### config.mk
export PLATFORM = ihp-sg13g2
export DESIGN_NAME = mul_of_three
export DESIGN_NICKNAME = d
export VERILOG_FILES = /design/src/rtl/mul_of_three_pkg.sv /design/src/rtl/mul_of_three.sv
export SDC_FILE = /design/constraint.sdc
export NUM_CORES = 1
export LEC_CHECK = 0
export BUFFER_PORTS_ARGS = -buffer_cell sg13g2_buf_1
export CAP_MARGIN = 5
export CORE_AREA = 30 30 93 96
export CTS_BUF_LIST = sg13g2_buf_4 sg13g2_buf_8 sg13g2_buf_16
export CTS_CLUSTER_DIAMETER = 50
export CTS_CLUSTER_SIZE = 7
export DETAILED_ROUTE_END_ITERATION = 8
export DIE_AREA = 0 0 123 126
export PLACE_DENSITY = 0.3
export SETUP_SLACK_MARGIN = 0.5
export SYNTH_ARGS = -nofsm -noshare
export SYNTH_HDL_FRONTEND = slang
export SYNTH_SLANG_ARGS = --single-unit
export TNS_END_PERCENT = 50
### constraint.sdc
create_clock -name clk -period 1 [get_ports clk]
set_input_delay 0.05 -clock clk [delete_from_list [all_inputs] [get_ports clk]]
set_output_delay 0.05 -clock clk [all_outputs]
set_load 0.02 [all_outputs]
### src/rtl/mul_of_three_pkg.sv
// mul_of_three_pkg
// Shared definitions for the serial divisibility-by-three detector.
//   state_t   : 3-bit state {parity, rem[1:0]}, six legal encodings E0..O2
//   PARITY_POS, REM_HI, REM_LO : bit positions of the state fields
//   mod3_add  : (a + b) mod 3 for residues a, b in 0..2
//   is_legal  : 1 for the six legal encodings (rem field never 2'b11)
package mul_of_three_pkg;

    typedef enum logic [2:0] {
        E0 = 3'b000,
        E1 = 3'b001,
        E2 = 3'b010,
        O0 = 3'b100,
        O1 = 3'b101,
        O2 = 3'b110
    } state_t;

    localparam int PARITY_POS = 2;
    localparam int REM_HI     = 1;
    localparam int REM_LO     = 0;

    // Both operands are residues (0..2), so the sum is at most 4 and a
    // single conditional subtract is enough.
    function automatic logic [1:0] mod3_add(input logic [1:0] rem, input logic [1:0] w);
        logic [2:0] sum;
        sum = {1'b0, rem} + {1'b0, w};
        if (sum >= 3'd3) begin
            sum = sum - 3'd3;
        end
        return sum[1:0];
    endfunction

    function automatic logic is_legal(input logic [2:0] s);
        return s[REM_HI:REM_LO] != 2'b11;
    endfunction

endpackage

### src/rtl/mul_of_three.sv
// mul_of_three
// Serial divisibility-by-three detector. One bit is consumed on every rising
// clock edge; out is high whenever the value built from all bits received
// since reset is a multiple of 3. Only the residue is tracked, so streams of
// any length are handled.
//
// Parameters:
//   LSB_FIRST : 1 = first bit has weight 2^0; 0 = first bit is the MSB
// Ports:
//   clk       : clock, rising edge
//   reset     : asynchronous active-low reset (forces state E0, out = 1)
//   inp       : serial data bit, sampled every rising edge
//   out       : Moore output, 1 when accumulated value mod 3 == 0
// Optional (build with MUL_OF_THREE_STATE_DBG_EN defined):
//   state_dbg : copy of the internal state register
//   bit_cnt   : consumed-bit counter, saturates at 16'hFFFF, cleared by reset
module mul_of_three
    import mul_of_three_pkg::*;
#(
    parameter bit LSB_FIRST = 1'b1
) (
    input  logic        clk,
    input  logic        reset,
    input  logic        inp,
`ifdef MUL_OF_THREE_STATE_DBG_EN
    output logic [2:0]  state_dbg,
    output logic [15:0] bit_cnt,
`endif
    output logic        out
);

    state_t     state;
    state_t     state_next;
    logic       parity;
    logic [1:0] rem;
    logic [1:0] weight;

    // State register
    always_ff @(posedge clk or negedge reset) begin
        if (!reset) begin
            state <= E0;
        end else begin
            state <= state_next;
        end
    end

    // Next-state logic. Illegal encodings fall through to E0.
    always_comb begin
        state_next = E0;
        parity     = state[PARITY_POS];
        rem        = state[REM_HI:REM_LO];
        weight     = 2'd0;
        if (is_legal(state)) begin
            if (LSB_FIRST) begin
                // 2^n mod 3 alternates 1, 2, 1, 2 ... with the bit position.
                weight     = parity ? 2'd2 : 2'd1;
                state_next = state_t'({~parity, mod3_add(rem, inp ? weight : 2'd0)});
            end else begin
                // Shift-left-and-add: rem' = (2*rem + inp) mod 3, parity unused.
                state_next = state_t'({1'b0, mod3_add(mod3_add(rem, rem), {1'b0, inp})});
            end
        end
    end

    // Output decode from state only.
    always_comb begin
        out = is_legal(state) && (state[REM_HI:REM_LO] == 2'b00);
    end

`ifdef MUL_OF_THREE_STATE_DBG_EN
    logic [15:0] bit_cnt_reg;

    always_ff @(posedge clk or negedge reset) begin
        if (!reset) begin
            bit_cnt_reg <= 16'd0;
        end else if (bit_cnt_reg != 16'hFFFF) begin
            bit_cnt_reg <= bit_cnt_reg + 16'd1;
        end
    end

    assign state_dbg = state;
    assign bit_cnt   = bit_cnt_reg;
`endif

endmodule

==> flow_summary_export.csv, run 1 <==
group,metric,value,unit
run_status,status,"completed",
global_route,grt_use_metal2,0.0170,
detailed_routing,drc,0,
setup_path,cpPeakStageDelay,0.20,ns
logic_synthesis,netlist_top_cells_count,"dfrbpq_1, nand2b_1, nand3b_1, o21ai_1",
place,port_buffers,3,
finish,nets,29,
logic_synthesis,synth_nets,16,
global_route,grt_use_metal4,0,
setup_path,startpoint_type,"register",
clock_network,cts_buffer_depth,2,
logic_synthesis,syn_avg_cell_area,19.5,sq um
setup_path,r2r_start,"state[0]",
setup_path,critPathTopFamily,"flip-flops",
setup_path,cp_max_fo,4,
detailed_routing,dr.pass1.iters,2,
global_route,gr-total-overflow,0,
timing,worst_pin_slew,0.0843,ns
die,die_y,126,um
logic_synthesis,syn_inst,13,
finish,post-route-util,0.0919,
detailed_routing,routed_wl,615,um
die,pin_count,4,
finish,area_growth,45.0,%
setup_path,cp.required,1.03,ns
detailed_routing,post_drt_via_cell_ratio,5.08,
detailed_routing,post_drt_wl_per_cell,24.6,um
logic_synthesis,yosysMostFrequentCell,"dfrbpq_1",
clock_network,cts_tree,"built",
place,placed_area,281,sq um
logic_synthesis,yosys_most_used_dff,"dfrbpq_1",
setup_path,cp-end-kind,"register",
timing,slew_violations,0,
setup_path,crit_start,"state[0]",
timing,finalCriticalPeriod,0.592,ns
clock_network,cts_max_level,1,
timing,hold_violations,0,
power_and_ir_drop,irDropWorstVdd,3670,uV
clock_network,cts-buffers-inserted,3,
min_path,hold_class,"in -> reg",
finish,n_fill_cell,321,
place,gp_congestion,0.486,
timing,skew,0.000143,ns
timing,relSlewSlack,0.966,
logic_synthesis,synth_seq_cells,3,
die,die_area,15500,sq um
finish,finalNonFillerCells,25,
detailed_routing,drt_iter0_drc,1,
timing,rsz0062_at_grt,"true",
timing,fin_ws,0.408,ns
die,start_util,0.0633,
place,hpwl,449,um
finish,final_cell_area,368,sq um
global_route,grt.metal3_usage,0.0115,
logic_synthesis,synthTopCellsByArea,"dfrbpq_1, nand3b_1, nand2b_1",
place,dpl.cell_count,16,
setup_path,cp_cell_sequence,"xor2_1, nand3b_1, o21ai_1",
global_route,grt_usage,0.00696,
finish,final_layout_size_suffix_gt1_frac,0.280,
finish,regMostFlops,"state",
die,nWellTaps,0,
global_route,grt-busiest-layer,"Metal2",
setup_path,critPathArrivalTime,0.62,ns
die,core_area,4010,sq um
setup_path,path_class,"reg -> reg",
global_route,antenna_found_initial,0,
die,die_width,123,um
global_route,grt_pass1_vias,117,
power_and_ir_drop,p_leak,225,nW
logic_synthesis,synth.cell_area,254,sq um
finish,largestRegisters,"state (3)",
timing,fanout_violations,0,
logic_synthesis,synth_seq_area_share,0.579,
min_path,hold_start,"inp",
place,post-place-ws,0.405,ns
clock_network,clk_latency,0.15,ns
clock_network,clk_pin_slew,0.03,ns
clock_network,root_buffer,"buf_4",
timing,max_freq,1.69,GHz
power_and_ir_drop,p_per_area,1670,nW/um^2
timing,setup_viol,0,
detailed_routing,num_vias,127,
finish,antenna_cells,0,
logic_synthesis,yosysWarnings,1,
global_route,grt_max_degree,5,
flow_run,drv_cap,0,
timing,fin_tns_setup,0,ns
logic_synthesis,yosysTopAreaCell,"dfrbpq_1",
logic_synthesis,synth_top_area_frac,0.579,
clock_network,cts.sinks,3,
clock_network,postCtsHoldBufs,0,
detailed_routing,ant_nets,0,
finish,largest_reg_flops,3,
die,num_rows,17,
setup_path,crit_buf_inv,0,
setup_path,cpMaxStageDelayCell,"dfrbpq_2",
logic_synthesis,yosysUniqueCellTypes,8,
timing,finalCritPeriodShare,0.592,
global_route,grt_pass1_wl,864,um
-- final cells by class --
class,count,area [sq um],area share
multi-input cells,10,107,0.291
clock buffers,3,43.5,0.118
flip-flops and latches,3,152,0.414
clock inverters,1,5.44,0.0148
repair buffers,8,59.9,0.163
-- power breakdown --
group / internal (mW) / switching [mW]
sequential: 0.247 / 0.0345
combinational: 0.0984 / 0.0805
clock: 0.112 / 0.0416
-- stage by stage --
| stage | hold slack [ns] | power, mW |
|---|---|---|
| 3_5_place_dp | 0.253 | 0.424 |
| 3_3_place_gp | 0.238 | 0.405 |
| 2_1_floorplan | 0.131 | 0.379 |
| 5_1_grt | 0.0985 | 0.649 |
| 4_1_cts | 0.0900 | 0.620 |
| 6_report | 0.0995 | 0.614 |
-- cell families (layout without fill, tap and decap cells) --
kind of cell	Yosys count	in the layout	synth area share
and+or+nand+nor	5	5	0.200
xor gates and xnor gates	2	2	0.114
DFF	3	3	0.579
buffers and inverters	0	12	0
AOI/OAI and AO/OA	3	3	0.107
-- final timing paths --
kind,slack (ns),cells past startpoint,end
min in group asynchronous,0.11,1,state[1]
setup reg to reg,0.41,3,state[1]
setup / recovery,0.41,3,state[1]
max in group asynchronous,0.87,1,state[2]
hold / removal,0.1,2,state[0]
hold reg to reg,0.33,2,state[2]
-- placed cells by master (no fill, tap or decap), drive strengths merged --
master,Yosys,final
o21ai,2,2
buf,0,11
nand2b,2,2
a21oi,1,1
nand3b,2,2
inv,0,1
dfrbpq,3,3
nor2,1,1
xnor2,1,1
xor2,1,1
-- repair_timing --
item                                    4_1_cts  5_1_grt
gates resized for setup                       1        0
setup buffers                                 5        0
endpoints found under the setup margin        3        3
pin swaps                                     1        0
-- routing by layer --
metal | routed length (um) | part of all wire
Metal2 | 308 | 0.50
Metal3 | 302 | 0.49
Metal4 | 5 | 0.0081
Metal5 | 0 | 0
(Power assumes the default switching activity.)
==> inputs of run 2 (changes only) <==
clock period = 0.8 ns   (was 1 ns; I/O delays follow)
==> run 2 against run 1 <==
Net effect:
- global-route usage barely moved
- power rose by 26%
- critical path type unchanged
- first-iteration DRC count rose to 6.0 times the previous value
- design area did not move
- register-to-register slack got worse by 0.20 ns
- sequential power rose by 24%
- cell count did not move
==> flow_summary_export.csv, run 2 (synthesized netlist as in run 1, its figures left out) <==
group,metric,value,unit
run_status,status,"completed",
place,gp_congestion,0.486,
clock_network,clk_latency,0.15,ns
global_route,grt-busiest-layer,"Metal2",
timing,slew_violations,0,
flow_run,drv_cap,0,
power_and_ir_drop,p_per_area,2090,nW/um^2
finish,final_common_cell,"buf_1",
power_and_ir_drop,p_leak,225,nW
timing,fanout_violations,0,
finish,area_growth,45.0,%
global_route,grt_pass1_vias,110,
global_route,grt_usage,0.00683,
setup_path,cp.required,0.83,ns
timing,hold_violations,0,
finish,final_cell_area,368,sq um
finish,antenna_cells,0,
power_and_ir_drop,power_frac_comb,0.296,
timing,finalCritPeriodShare,0.737,
timing,finalCriticalPeriod,0.589,ns
die,start_util,0.0633,
global_route,gr-total-overflow,0,
detailed_routing,post_drt_via_cell_ratio,5.16,
clock_network,root_buffer,"buf_4",
power_and_ir_drop,irDropWorstVdd,4580,uV
power_and_ir_drop,power,0.771,mW
die,die_area,15500,sq um
power_and_ir_drop,switching_share,0.258,
clock_network,cts_max_level,1,
die,core_area,4010,sq um
timing,max_freq,1.70,GHz
detailed_routing,routed_wl,639,um
place,placed_area,281,sq um
min_path,hold_class,"in -> reg",
setup_path,cpPeakStageDelay,0.20,ns
timing,worst_pin_slew,0.0830,ns
power_and_ir_drop,clockPowerShare,0.249,
global_route,grt_max_degree,7,
timing,fin_tns_setup,0,ns
power_and_ir_drop,seqPwrFrac,0.455,
setup_path,startpoint_type,"register",
detailed_routing,drt_iter0_drc,6,
global_route,antenna_found_initial,0,
detailed_routing,num_vias,129,
global_route,grt_use_metal2,0.0164,
timing,relSlewSlack,0.967,
die,pin_count,4,
detailed_routing,post_drt_wl_per_cell,25.6,um
clock_network,postCtsHoldBufs,0,
global_route,grt_pass1_wl,835,um
setup_path,cp_max_fo,3,
detailed_routing,drc,0,
setup_path,cp_cell_sequence,"xor2_1, nand3b_1, o21ai_1",
global_route,grt.metal3_usage,0.0115,
die,num_rows,17,
die,die_width,123,um
die,die_y,126,um
finish,largest_reg_flops,3,
setup_path,critPathArrivalTime,0.62,ns
finish,nets,29,
clock_network,cts-buffers-inserted,3,
finish,final_layout_size_suffix_gt1_frac,0.280,
finish,largestRegisters,"state (3)",
place,hpwl,449,um
global_route,grt_use_metal4,0,
finish,mostFrequentLayoutCells,"buf_1, buf_4, dfrbpq_2",
die,nWellTaps,0,
clock_network,cts_buffer_depth,2,
setup_path,path_class,"reg -> reg",
place,port_buffers,3,
timing,rsz0062_at_grt,"true",
setup_path,cpMaxStageDelayCell,"dfrbpq_2",
power_and_ir_drop,switchingPower,0.199,mW
clock_network,cts.sinks,3,
detailed_routing,ant_nets,0,
power_and_ir_drop,power.internal,0.572,mW
clock_network,clk_pin_slew,0.03,ns
clock_network,cts_tree,"built",
timing,holdWs,0.0884,ns
finish,regMostFlops,"state",
timing,setup_viol,0,
detailed_routing,dr.pass1.iters,4,
timing,skew,0.000154,ns
setup_path,cp-end-kind,"register",
-- run 2: cell counts in the layout (fill, tap and decap cells not counted) --
Identical to the previous run, type by type.
-- run 2: final timing paths --
check                               from       end  slack [ns]  depth (start not counted)
worst max-delay path            state[2]  state[1]        0.21                          3
worst min-delay path                 inp  state[0]        0.09                          2
worst max register to register  state[2]  state[1]        0.21                          3
worst min register to register  state[2]  state[2]        0.33                          2
max in group asynchronous          reset  state[2]        0.68                          1
min in group asynchronous          reset  state[1]        0.10                          1
-- run 2: layout make-up --
| type | instances | area, sq um |
|---|---|---|
| fillers | 321 | 3640 |
| clock inverters | 1 | 5.44 |
| flip-flops and latches | 3 | 152 |
| repair buffers | 8 | 59.9 |
| clock buffers | 3 | 43.5 |
| multi-input cells | 10 | 107 |
-- run 2: worst max-delay path, delay by kind of cell, from the launching register on --
family	cells	cell delay [ns]
flip-flops	1	0.20
AO/OA/AOI/OAI	1	0.05
XOR/XNOR	1	0.12
AND/OR/NAND/NOR	1	0.10
-- run 2: what timing repair did --
| action | in CTS | in global routing |
|---|---|---|
| pin swaps | 1 | 1 |
| setup buffers | 3 | 2 |
| endpoints found under the setup margin | 4 | 4 |
| gates resized for setup | 1 | 0 |
-- run 2: layer usage --
layer   vias to the layer above  routed length, um
Metal1                       73                  -
Metal2                       50                304
Metal3                        6                305
Metal4                        0                 29
Metal5                        -                  0
-- run 2: power by group through the flow --
| stage | logic (mW) | clock network, mW | registers, mW |
|---|---|---|---|
| after floorplan | 0.123 | 0 | 0.350 |
| after global placement | 0.151 | 0 | 0.355 |
| after detailed placement | 0.162 | 0 | 0.367 |
| after CTS | 0.203 | 0.198 | 0.359 |
| after global routing | 0.244 | 0.211 | 0.358 |
| final | 0.228 | 0.192 | 0.351 |
-- run 2: through the flow --
step / worst slack [ns] / std cells / utilization
CTS: 0.217 / 23 / 0.0882
finish: 0.211 / 25 / 0.0919
detailed placement: 0.205 / 16 / 0.0701
floorplan: 0.264 / 13 / -
global route: 0.191 / 25 / 0.0919
global placement: 0.251 / 16 / 0.0701
